`src/rtl/tmds_decoder.sv`:
```
// TMDS receive channel: finds symbol alignment from control-token runs in the raw deserializer
// stream, then decodes each aligned symbol to video data or control bits.
module tmds_decoder #(
   parameter int unsigned LOCK_COUNT = 8,
   parameter int unsigned TIMEOUT    = 2048
) (
   input  logic       clk,
   input  logic       reset_n,
   input  logic [9:0] raw_in,
   output logic [7:0] data_out,
   output logic [1:0] ctrl_out,
   output logic       de_out,
   output logic       locked,
   output logic [3:0] offset
);

   localparam int unsigned CntW = $clog2(LOCK_COUNT + 1);
   localparam int unsigned TmrW = $clog2(TIMEOUT + 1);
   localparam logic [CntW-1:0] CntLock  = CntW'(LOCK_COUNT);
   localparam logic [TmrW-1:0] TmrLimit = TmrW'(TIMEOUT);
   localparam logic [CntW-1:0] CntOne   = CntW'(1);

   typedef enum logic [1:0] {StSearch, StVerify, StLocked} state_e;

   state_e          state_q, state_d;
   logic [9:0]      raw_prev_q;
   logic [CntW-1:0] cnt_q, cnt_d;
   logic [TmrW-1:0] timer_q, timer_d;
   logic [3:0]      offset_q, offset_d;
   logic            locked_q, locked_d;
   logic            de_q, de_d;
   logic [7:0]      data_q, data_d;
   logic [1:0]      ctrl_q, ctrl_d;

   logic [19:0]     window;
   logic [9:0]      aligned;
   logic            hit_any;
   logic [3:0]      hit_idx;
   logic            aligned_tok;
   logic [1:0]      aligned_cd;

   function automatic logic is_token(input logic [9:0] s);
      return (s == 10'h354) || (s == 10'h0AB) || (s == 10'h154) || (s == 10'h2AB);
   endfunction

   function automatic logic [1:0] token_cd(input logic [9:0] s);
      logic [1:0] cd;
      case (s)
         10'h0AB: cd = 2'b01;
         10'h154: cd = 2'b10;
         10'h2AB: cd = 2'b11;
         default: cd = 2'b00;
      endcase
      return cd;
   endfunction

   // Undo the conditional inversion, then the XOR/XNOR transition chain.
   function automatic logic [7:0] tmds_data(input logic [9:0] s);
      logic [7:0] q;
      logic [7:0] d;
      q    = s[7:0] ^ {8{s[9]}};
      d[0] = q[0];
      for (int i = 1; i < 8; i++) begin
         d[i] = s[8] ? (q[i] ^ q[i-1]) : ~(q[i] ^ q[i-1]);
      end
      return d;
   endfunction

   assign window = {raw_in, raw_prev_q};

   // Scan downward so the lowest matching offset is the one left standing.
   always_comb begin
      hit_any = 1'b0;
      hit_idx = 4'd0;
      for (int k = 9; k >= 0; k--) begin
         if (is_token(window[k +: 10])) begin
            hit_any = 1'b1;
            hit_idx = 4'(k);
         end
      end
   end

   always_comb begin
      aligned = window[9:0];
      for (int k = 0; k < 10; k++) begin
         if (offset_q == 4'(k)) begin
            aligned = window[k +: 10];
         end
      end
   end

   assign aligned_tok = is_token(aligned);
   assign aligned_cd  = token_cd(aligned);

   always_comb begin
      state_d  = state_q;
      cnt_d    = cnt_q;
      timer_d  = timer_q;
      offset_d = offset_q;
      locked_d = locked_q;
      de_d     = 1'b0;
      data_d   = 8'd0;
      ctrl_d   = 2'b00;
      unique case (state_q)
         StSearch: begin
            if (hit_any) begin
               offset_d = hit_idx;
               cnt_d    = CntOne;
               state_d  = StVerify;
            end
         end
         StVerify: begin
            if (aligned_tok) begin
               cnt_d = cnt_q + CntOne;
               if (cnt_q + CntOne == CntLock) begin
                  state_d  = StLocked;
                  locked_d = 1'b1;
                  timer_d  = '0;
               end
            end else if (hit_any) begin
               offset_d = hit_idx;
               cnt_d    = CntOne;
            end else begin
               state_d = StSearch;
               cnt_d   = '0;
            end
         end
         StLocked: begin
            if (aligned_tok) begin
               timer_d = '0;
               ctrl_d  = aligned_cd;
            end else if (timer_q + 1'b1 == TmrLimit) begin
               state_d  = StSearch;
               locked_d = 1'b0;
               cnt_d    = '0;
               timer_d  = '0;
            end else begin
               timer_d = timer_q + 1'b1;
               de_d    = 1'b1;
               data_d  = tmds_data(aligned);
               ctrl_d  = ctrl_q;
            end
         end
         default: begin
            state_d = StSearch;
         end
      endcase
   end

   always_ff @(posedge clk or negedge reset_n) begin
      if (!reset_n) begin
         state_q    <= StSearch;
         raw_prev_q <= 10'd0;
         cnt_q      <= '0;
         timer_q    <= '0;
         offset_q   <= 4'd0;
         locked_q   <= 1'b0;
         de_q       <= 1'b0;
         data_q     <= 8'd0;
         ctrl_q     <= 2'b00;
      end else begin
         state_q    <= state_d;
         raw_prev_q <= raw_in;
         cnt_q      <= cnt_d;
         timer_q    <= timer_d;
         offset_q   <= offset_d;
         locked_q   <= locked_d;
         de_q       <= de_d;
         data_q     <= data_d;
         ctrl_q     <= ctrl_d;
      end
   end

   assign data_out = data_q;
   assign ctrl_out = ctrl_q;
   assign de_out   = de_q;
   assign locked   = locked_q;
   assign offset   = offset_q;

endmodule

```
`config.mk`:
```
export PLATFORM = ihp-sg13g2
export DESIGN_NAME = tmds_decoder
export DESIGN_NICKNAME = d
export VERILOG_FILES = /design/src/rtl/tmds_decoder.sv
export SDC_FILE = /design/constraint.sdc
export NUM_CORES = 1
export LEC_CHECK = 0
export BUFFER_PORTS_ARGS = -buffer_cell sg13g2_buf_2
export CORE_UTILIZATION = 45
export DETAILED_ROUTE_END_ITERATION = 6
export HOLD_SLACK_MARGIN = 0.12
export RECOVER_POWER = 100
export SETUP_SLACK_MARGIN = 0.1
export SYNTH_ARGS = -nofsm -noshare
export SYNTH_HDL_FRONTEND = slang
export SYNTH_SLANG_ARGS = --single-unit
```
`constraint.sdc`:
```
create_clock -name clk -period 1.95 [get_ports clk]
set_clock_uncertainty 0.15 [all_clocks]
set_input_delay 0.195 -clock clk [delete_from_list [all_inputs] [get_ports clk]]
set_output_delay 0.195 -clock clk [all_outputs]
set_load 0.1 [all_outputs]
```
`ihp-sg13g2_excerpts/config.mk`:
```
# Some lines of ihp-sg13g2/config.mk
# A value set with ?= is a default, which the design's own settings replace.
export DONT_USE_CELLS += \
sg13g2_lgcp_1 \
sg13g2_sighold \
sg13g2_slgcp_1 \
sg13g2_dfrbp_2
export CORE_MARGIN ?= 17.5
export PLACE_DENSITY ?= 0.65
export MIN_ROUTING_LAYER    ?= Metal2
export MAX_ROUTING_LAYER    ?= Metal5
```
`ihp-sg13g2_excerpts/tech.lef`:
```
# Some lines of ihp-sg13g2/lef/sg13g2_tech.lef
LAYER Metal2
  TYPE ROUTING ;
  DIRECTION VERTICAL ;
  PITCH 0.48 ;
  WIDTH 0.20 ;
END Metal2
LAYER Metal3
  TYPE ROUTING ;
  DIRECTION HORIZONTAL ;
  PITCH 0.42 ;
  WIDTH 0.20 ;
END Metal3
LAYER Metal4
  TYPE ROUTING ;
  DIRECTION VERTICAL ;
  PITCH 0.48 ;
  WIDTH 0.20 ;
END Metal4
LAYER Metal5
  TYPE ROUTING ;
  DIRECTION HORIZONTAL ;
  PITCH 0.42 ;
  WIDTH 0.20 ;
END Metal5
# Some lines of ihp-sg13g2/lef/sg13g2_stdcell.lef
SITE CoreSite
  CLASS CORE ;
  SIZE 0.48 BY 3.78 ;
END CoreSite
```
`ihp-sg13g2_excerpts/setRC.tcl`:
```
# Some lines of ihp-sg13g2/setRC.tcl
# kohm/um and pF/um, for estimates until the routed wires are extracted.
set_layer_rc -layer Metal2 -resistance 2.53519E-03 -capacitance 1.69121E-04
set_layer_rc -layer Metal3 -resistance 1.54329E-03 -capacitance 1.82832E-04
set_layer_rc -layer Metal4 -resistance 6.31424E-04 -capacitance 1.66454E-04
set_layer_rc -layer Metal5 -resistance 6.84051E-04 -capacitance 8.57431E-05
set_wire_rc -signal -resistance 2.07259E-03 -capacitance 1.73072E-04
set_wire_rc -clock -resistance 2.48603E-03 -capacitance 1.44812E-04
```
`ihp-sg13g2_excerpts/cells.lib`:
```
/* Excerpt of the cell library that the flow read, with its values unchanged. Cells: for some kinds
   of gate, the type with the most total area after synthesis. Some cells of the worst setup path
   after synthesis are included. Delay tables are given for some arcs of that path. Of an arc's
   conditions, only those that set its delay on the path are kept. The other tables are samples, cut
   to their first index points. Everything else is left out. */
/* ihp-sg13g2/lib/sg13g2_stdcell_typ_1p20V_25C.lib */
library (sg13g2_stdcell_typ_1p20V_25C) {
  delay_model : table_lookup;
  capacitive_load_unit (1,pf);
  leakage_power_unit : "1pW";
  time_unit : "1ns";
  voltage_unit : "1V";
  input_threshold_pct_fall : 50;
  input_threshold_pct_rise : 50;
  nom_temperature : 25;
  nom_voltage : 1.2;
  output_threshold_pct_fall : 50;
  output_threshold_pct_rise : 50;
  slew_lower_threshold_pct_fall : 20;
  slew_lower_threshold_pct_rise : 20;
  slew_upper_threshold_pct_fall : 80;
  slew_upper_threshold_pct_rise : 80;
  operating_conditions (sg13g2_stdcell_typ_1p20V_25C) {
    process : 1;
    temperature : 25;
    voltage : 1.2;
  }
  power_lut_template (POWER_7x7ds1) {
    variable_1 : input_transition_time;
    variable_2 : total_output_net_capacitance;
  }
  lu_table_template (TIMING_DELAY_7x7ds1) {
    variable_1 : input_net_transition;
    variable_2 : total_output_net_capacitance;
  }
  power_lut_template (passive_POWER_7x1ds1) {
    variable_1 : input_transition_time;
  }
  cell (sg13g2_a21oi_1) {
    area : 9.072;
    cell_leakage_power : 114.477;
    pin (Y) {
      direction : "output";
      function : "!((A1*A2)+B1)";
      max_capacitance : 0.3;
    }
    pin (A1) {
      direction : "input";
      capacitance : 0.00301392;
    }
    pin (A2) {
      direction : "input";
      capacitance : 0.00304949;
    }
    pin (B1) {
      direction : "input";
      capacitance : 0.00287829;
    }
  }
  cell (sg13g2_a221oi_1) {
    area : 14.5152;
    pin (Y) {
      direction : "output";
      function : "!((A1*A2)+(B1*B2)+C1)";
      max_capacitance : 0.3;
      timing () {
        related_pin : "A2";
        timing_sense : negative_unate;
        timing_type : combinational;
        when : "(A1 * B1 * !B2 * !C1)";
        cell_rise (TIMING_DELAY_7x7ds1) {
          index_1 ("0.0186, 0.0966, 0.174, 0.3294, 0.6408, 1.263, 2.5074");
          index_2 ("0.001, 0.0234, 0.039, 0.0648, 0.108, 0.18, 0.3");
          values ( \
            "0.118621, 0.318279, 0.455509, 0.682144, 1.06126, 1.69295, 2.74547", \
            "0.148888, 0.349803, 0.48724, 0.714417, 1.09371, 1.72585, 2.77782", \
            "0.16945, 0.373222, 0.510878, 0.738071, 1.11769, 1.74922, 2.80309", \
            "0.200227, 0.415539, 0.554807, 0.782205, 1.16219, 1.79458, 2.84683", \
            "0.241427, 0.486626, 0.633852, 0.867223, 1.24912, 1.88153, 2.93511", \
            "0.2868, 0.592015, 0.759565, 1.01333, 1.41199, 2.05194, 3.10514", \
            "0.339234, 0.742133, 0.949066, 1.24206, 1.68704, 2.36914, 3.44898" \
          );
        }
      }
    }
    pin (A1) {
      direction : "input";
      capacitance : 0.00296655;
    }
    pin (A2) {
      direction : "input";
      capacitance : 0.00300247;
    }
    pin (B1) {
      direction : "input";
      capacitance : 0.00292453;
    }
    pin (B2) {
      direction : "input";
      capacitance : 0.00302059;
    }
    pin (C1) {
      direction : "input";
      capacitance : 0.0028559;
    }
  }
  cell (sg13g2_and2_2) {
    area : 10.8864;
    pin (X) {
      direction : "output";
      function : "(A*B)";
      max_capacitance : 0.6;
      timing () {
        related_pin : "A";
        timing_sense : positive_unate;
        timing_type : combinational;
        cell_rise (TIMING_DELAY_7x7ds1) {
          index_1 ("0.0186, 0.0966, 0.174, 0.3294, 0.6408, 1.263, 2.5074");
          index_2 ("0.001, 0.0468, 0.078, 0.1296, 0.216, 0.36, 0.6");
          values ( \
            "0.0820807, 0.159907, 0.203916, 0.275894, 0.395791, 0.595289, 0.927413", \
            "0.118442, 0.19711, 0.241118, 0.313148, 0.432952, 0.632504, 0.964502", \
            "0.144467, 0.225039, 0.269157, 0.341088, 0.460988, 0.660486, 0.993144", \
            "0.182449, 0.26686, 0.310517, 0.38244, 0.502466, 0.701372, 1.03367", \
            "0.23521, 0.328383, 0.37218, 0.443671, 0.562209, 0.760825, 1.09278", \
            "0.306442, 0.415833, 0.461847, 0.532135, 0.650169, 0.848118, 1.17892", \
            "0.401213, 0.535841, 0.585831, 0.658504, 0.77806, 0.974555, 1.30447" \
          );
        }
      }
    }
    pin (A) {
      direction : "input";
      capacitance : 0.00253864;
    }
    pin (B) {
      direction : "input";
      capacitance : 0.00255322;
    }
  }
  cell (sg13g2_buf_8) {
    area : 23.5872;
    pin (X) {
      direction : "output";
      function : "A";
      max_capacitance : 2.4;
      timing () {
        related_pin : "A";
        timing_sense : positive_unate;
        timing_type : combinational;
        cell_rise (TIMING_DELAY_7x7ds1) {
          index_1 ("0.0186, 0.0966, 0.174, 0.3294, 0.6408, 1.263, 2.5074");
          index_2 ("0.001, 0.1872, 0.312, 0.5184, 0.864, 1.44, 2.4");
          values ( \
            "0.0558704, 0.128711, 0.172578, 0.244419, 0.365035, 0.565099, 0.898737", \
            "0.0936785, 0.167695, 0.211413, 0.283443, 0.403843, 0.604508, 0.938082", \
            "0.118276, 0.194256, 0.23788, 0.309986, 0.430223, 0.630608, 0.964049", \
            "0.153844, 0.234287, 0.277558, 0.348997, 0.468887, 0.668695, 1.00243", \
            "0.202884, 0.292883, 0.335451, 0.406911, 0.526009, 0.725633, 1.05896", \
            "0.269509, 0.377137, 0.419155, 0.489546, 0.608051, 0.806617, 1.13888", \
            "0.359444, 0.487487, 0.536873, 0.606497, 0.725066, 0.923544, 1.25452" \
          );
        }
      }
    }
    pin (A) {
      direction : "input";
      capacitance : 0.00856578;
    }
  }
  cell (sg13g2_dfrbpq_1) {
    area : 48.9888;
    cell_leakage_power : 510.516;
    pin (Q) {
      direction : "output";
      function : "IQ";
      max_capacitance : 0.3;
    }
    pin (CLK) {
      direction : "input";
      capacitance : 0.00276968;
      internal_power () {
        rise_power (passive_POWER_7x1ds1) {
          index_1 ("0.0186, 0.0966, 0.174");
          values ( \
            "0.0110468, 0.0106605, 0.0106869" \
          );
        }
      }
    }
    pin (D) {
      direction : "input";
      capacitance : 0.00141962;
    }
    pin (RESET_B) {
      direction : "input";
      capacitance : 0.00508666;
    }
    ff (IQ,IQN) {
      clear : "RESET_B'";
      clocked_on : "CLK";
      next_state : "D";
    }
  }
  cell (sg13g2_o21ai_1) {
    area : 9.072;
    cell_leakage_power : 126.64;
    pin (Y) {
      direction : "output";
      function : "!((A1+A2)*B1)";
      max_capacitance : 0.3;
      internal_power () {
        related_pin : "B1";
        rise_power (POWER_7x7ds1) {
          index_1 ("0.0186, 0.0966, 0.174");
          index_2 ("0.001, 0.0234, 0.039");
          values ( \
            "0.00172614, 0.00224959, 0.00224182", \
            "0.00156982, 0.00200902, 0.00204874", \
            "0.00172095, 0.00186158, 0.00200056" \
          );
        }
      }
    }
    pin (A1) {
      direction : "input";
      capacitance : 0.00337155;
    }
    pin (A2) {
      direction : "input";
      capacitance : 0.0033406;
    }
    pin (B1) {
      direction : "input";
      capacitance : 0.00320963;
    }
  }
}
```
Use of the excerpt's cells after synthesis
{"cell_type": "dfrbpq_1", "count": 44, "area_um2": 2155.5}
{"cell_type": "o21ai_1", "count": 48, "area_um2": 435.5}
{"cell_type": "a21oi_1", "count": 34, "area_um2": 308.4}
{"cell_type": "a221oi_1", "count": 16, "area_um2": 232.2}
{"cell_type": "buf_8", "count": 7, "area_um2": 165.1}
{"cell_type": "and2_2", "count": 2, "area_um2": 21.8}
{"cell_type": "other types (31)", "count": 356, "area_um2": 3611.8}
{"cell_type": "total", "count": 507, "area_um2": 6930.3}

Slew, load and delay along the worst setup path after synthesis
No wires, ideal clock.
{"block": "synth_launch", "path_kind": "reg2reg", "launch_clk_at_ns": 0.0000}
{"cell_type": "dfrbpq_1", "pins": "CLK -> Q", "edges": "rise -> rise", "in_slew_ns": 0.0000, "fanout": 2, "load_cap_pF": 0.1173, "arc_delay_ns": 0.4730, "t_out_ns": 0.4730}
{"cell_type": "buf_16", "pins": "A -> X", "edges": "rise -> rise", "in_slew_ns": 0.4798, "fanout": 7, "load_cap_pF": 0.0288, "arc_delay_ns": 0.1835, "t_out_ns": 0.6566}
{"cell_type": "and2_2", "pins": "A -> X", "edges": "rise -> rise", "in_slew_ns": 0.0417, "fanout": 1, "load_cap_pF": 0.0087, "arc_delay_ns": 0.1060, "t_out_ns": 0.7626}
{"cell_type": "buf_8", "pins": "A -> X", "edges": "rise -> rise", "in_slew_ns": 0.0488, "fanout": 7, "load_cap_pF": 0.0200, "arc_delay_ns": 0.0780, "t_out_ns": 0.8405}
{"cell_type": "and2_2", "pins": "B -> X", "edges": "rise -> rise", "in_slew_ns": 0.0249, "fanout": 3, "load_cap_pF": 0.0090, "arc_delay_ns": 0.1026, "t_out_ns": 0.9432}
{"cell_type": "a221oi_1", "pins": "A1 -> Y", "edges": "rise -> fall", "in_slew_ns": 0.0381, "fanout": 1, "load_cap_pF": 0.0030, "arc_delay_ns": 0.0692, "t_out_ns": 1.0124}
{"cell_type": "a221oi_1", "pins": "A2 -> Y", "edges": "fall -> rise", "in_slew_ns": 0.0695, "fanout": 4, "load_cap_pF": 0.0172, "arc_delay_ns": 0.2834, "t_out_ns": 1.2958}
{"cell_type": "nand4_1", "pins": "A -> Y", "edges": "rise -> fall", "in_slew_ns": 0.2809, "fanout": 1, "load_cap_pF": 0.0025, "arc_delay_ns": 0.1345, "t_out_ns": 1.4303}
{"cell_type": "or4_1", "pins": "B -> X", "edges": "fall -> fall", "in_slew_ns": 0.1066, "fanout": 1, "load_cap_pF": 0.0036, "arc_delay_ns": 0.2203, "t_out_ns": 1.6506}
{"cell_type": "buf_4", "pins": "A -> X", "edges": "fall -> fall", "in_slew_ns": 0.0440, "fanout": 9, "load_cap_pF": 0.0349, "arc_delay_ns": 0.0983, "t_out_ns": 1.7489}
{"cell_type": "a21oi_2", "pins": "A2 -> Y", "edges": "fall -> rise", "in_slew_ns": 0.0417, "fanout": 3, "load_cap_pF": 0.0133, "arc_delay_ns": 0.0958, "t_out_ns": 1.8447}
{"cell_type": "mux2_1", "pins": "S -> X", "edges": "rise -> fall", "in_slew_ns": 0.0861, "fanout": 1, "load_cap_pF": 0.0028, "arc_delay_ns": 0.1729, "t_out_ns": 2.0176}
{"cell_type": "nor2_1", "pins": "B -> Y", "edges": "fall -> rise", "in_slew_ns": 0.0355, "fanout": 1, "load_cap_pF": 0.0014, "arc_delay_ns": 0.0429, "t_out_ns": 2.0605}
{"block": "synth_path_end", "t_arrival_ns": 2.0605, "required_ns": 1.6778, "setup_slack_ns": -0.3826}

==> impl_metrics.csv <==
group,metric,value,unit
worst_setup_path,critPathLaunch,"offset[0]",
sta,layout_min_cycle_time,2040,ps
final_layout,fin_cells,707,
detailed_routing,vias,4533,
pwr,powerDensity,241,mW/mm^2
sta,setup-violations-final,32,
global_routing,grt_use_total,0.0928,
cts,cts_buffer_depth,2,
worst_setup_path,r2r-start,"offset[0]",
synth,yosysWarnings,1,
cts,cts_made_buffers,9,
detailed_routing,wire_per_inst,24.8,um
detailed_routing,firstDrtPassIters,4,
die,fp.coreArea,0.0150,mm^2
worst_setup_path,worstPathArrival,1980,ps
hold_path,holdCritStartpoint,"timer_q[4]",
worst_setup_path,crit_path_top_delay_cell,"dfrbpq_2",
detailed_routing,drt-total-wl,17.5,mm
cts,cts_tree,"built",
worst_setup_path,crit_chain,"buf_8 -> mux2_1 -> or3_1 -> nand4_1 -> a22oi_1 -> buf_1 -> nor4_2 -> nand4_1 -> buf_4 -> a21oi_2 -> nand2b_1 -> a221oi_1",
cts,clk_pin_slew,50,ps
worst_setup_path,cp.required,1890,ps
detailed_routing,metal2_length,8.13,mm
detailed_routing,routed_via_density,6.41,
die,rows,32,
synth,synth.area.top_cells,"dfrbpq_1 (31%), o21ai_1 (6.3%), a21oi_1 (4.5%)",
sta,drv_fanout,0,
global_routing,grt_pass1_wl,27.7,mm
detailed_routing,drtIter0Drc,386,
synth,netlist_area,0.00693,mm^2
sta,finalWorstSetupSlack,-92.2,ps
cts,cts_sinks,44,
final_layout,area_delta_synth_final,31.2,%
die,io_pins,28,
placed_design,dp_slack,-228,ps
global_routing,grt_pass1_vias,4356,
sta,max_freq,490,MHz
synth,ys_types,37,
detailed_routing,metal4_length,1.77,mm
worst_setup_path,cp_max_fo,7,
final_layout,drive_above_1_share,0.153,
final_layout,fillers,802,
global_routing,gr-total-overflow,0,
sta,maxSlewHeadroom,0.828,
worst_setup_path,path_common_cell,"nand4_1",
cts,worstSkewPairLatency,230,ps
synth,syn_inst,507,
pwr,p_leak,434,nW
synth,synth_top_cell_area_share,0.311,
placed_design,routabilityCongestion,0.560,
final_layout,n_antenna_cell,0,
synth,ys_seq_elements,44,
synth,synthFlopType,"dfrbpq_1",
detailed_routing,ant_nets,0,
detailed_routing,wl_metal3,7.56,mm
pwr,finalPower,2.20,mW
synth,synth_nets,519,
pwr,ir_drop,4.18,mV
synth,synth_area_per_cell,13.7,um^2
detailed_routing,drcViolationCount,0,
sta,worst_slew_pin_slew,431,ps
synth,yosysSeqAreaShare,0.311,
worst_setup_path,cp-start-kind,"register",
synth,synth_top_area_cell,"dfrbpq_1",
die,die_h,159,um
die,initial_core_util,0.463,
global_routing,grt_max_degree,9,
sta,holdWs,164,ps
placed_design,dp.cells,636,
global_routing,antenna_found_initial,0,
worst_setup_path,max_stage_delay,260,ps
cts,root_buffer,"buf_4",
sta,hold_viol,0,
sta,period_share,1.05,
final_layout,post-route-util,0.607,
sta,rsz0062_at_grt,"yes",
run_status,status,"finished, violations left",
final_layout,finalNetCount,714,
hold_path,hp-class,"register to register",
cts,htreeDepth,3,
die,die_w,159,um
die,die_area,0.0253,mm^2
flow_run,max-cap-violations,0,
placed_design,io_buffer_count,27,
worst_setup_path,critPathKind,"register to register",
die,tap_cells,0,
worst_setup_path,end_kind,"register",
placed_design,dp.final_hpwl,13.2,mm
run_status,violations,"negative setup slack",
sta,slew_viol_final,0,
per-stage QoR:
stage / setup TNS (ps) / instance area (um^2)
after CTS: -232 / 8830
final: -2340 / 9090
after detailed placement: -5760 / 7920
after global placement: -1850 / 7910
after global routing: -6240 / 9090
after floorplan: -2790 / 6940
critical path, delay by kind of cell, from the launching register on:
family          cells  cell delay [ps]
compound gates      3              330
simple gates        5              620
buf+inv             3              360
flops               1              260
mux                 1              180
cell type report:
| class | instances | area, um^2 | area share |
|---|---|---|---|
| clock buffers | 12 | 152 | 0.0168 |
| repair buffers | 232 | 2450 | 0.269 |
| inverters | 27 | 151 | 0.0166 |
| multi-input cells | 388 | 4160 | 0.457 |
| flip-flops and latches | 44 | 2160 | 0.238 |
| clock inverters | 4 | 21.8 | 0.00239 |
registers in the layout (all words and copies together), names as in the netlist:
signal,count
timer_q,12
cnt_q,4
raw_prev_q,10
state_q,2
offset,4
locked,1
de_out,1
data_out,8
ctrl_out,2
layer usage:
metal,share of wire,vias to the layer above,track usage
Metal1,-,2213,-
Metal2,0.46,2031,0.229
Metal3,0.43,282,0.145
Metal4,0.10,7,0.00817
Metal5,0.0019,-,0
cell families (layout without fill, tap and decap cells):
family	after synthesis	after routing	synth area share
compound gates	136	136	0.206
xor+xnor	16	16	0.0335
buf+inv	75	275	0.103
flops	44	44	0.311
mux	17	17	0.0531
simple gates	219	219	0.293
synth_stat cells, drive strengths merged, types with 10 or more instances:
cell type,count
xnor2,11
and2,25
dfrbpq,44
nor4,10
inv,27
mux2,14
nor3,16
o21ai,48
nand2b,28
a21oi,36
a22oi,19
buf,48
or2,11
nand3,19
a221oi,16
nor2,24
nor2b,19
a21o,17
nand2,37
placed cells by master (no fill, tap or decap), types with 5 or more instances in the layout:
cell           count
nor3_2             5
inv_1             29
nor2_2             6
nor2b_1           15
or2_1             10
o21ai_1           48
a221oi_1          16
nand3b_1           8
buf_4             14
nand3_1           19
nor3_1            11
dfrbpq_2           5
and2_1            23
xor2_1             5
nand2b_1          27
buf_2             29
nand2_1           35
buf_1            162
buf_8             24
dfrbpq_1          39
a21oi_2            5
nor4_1             8
nand4_1            9
a22oi_1           19
dlygate4sd3_1     10
a21oi_1           31
nor2_1            18
buf_16             5
a21o_1            16
xnor2_1           11
mux2_1            14
power by group:
group          internal (mW)  switching [mW]  total [mW]
clock network          0.193           0.207       0.400
registers               1.20          0.0182        1.22
logic                  0.279           0.297       0.576
total                   1.67           0.522        2.20
timing repair:
item / in CTS / in global routing
endpoints found under the hold margin: 10 / 0
setup buffers: 31 / 14
resized for setup: 46 / 26
cloned: 0 / 0
pin swaps: 31 / 27
endpoints found under the setup margin: 34 / 34
hold buffers: 10 / 0
worst paths after layout:
kind	endpoint	slack (ps)	cells after the start
max in group asynchronous	cnt_q[0]	1110	3
hold reg to reg	timer_q[4]	160	2
hold / removal	timer_q[4]	160	2
min in group asynchronous	offset[1]	240	2
setup / recovery	timer_q[1]	-90	12
setup reg to reg	timer_q[1]	-90	12
Power figures use the tool's default switching activity.
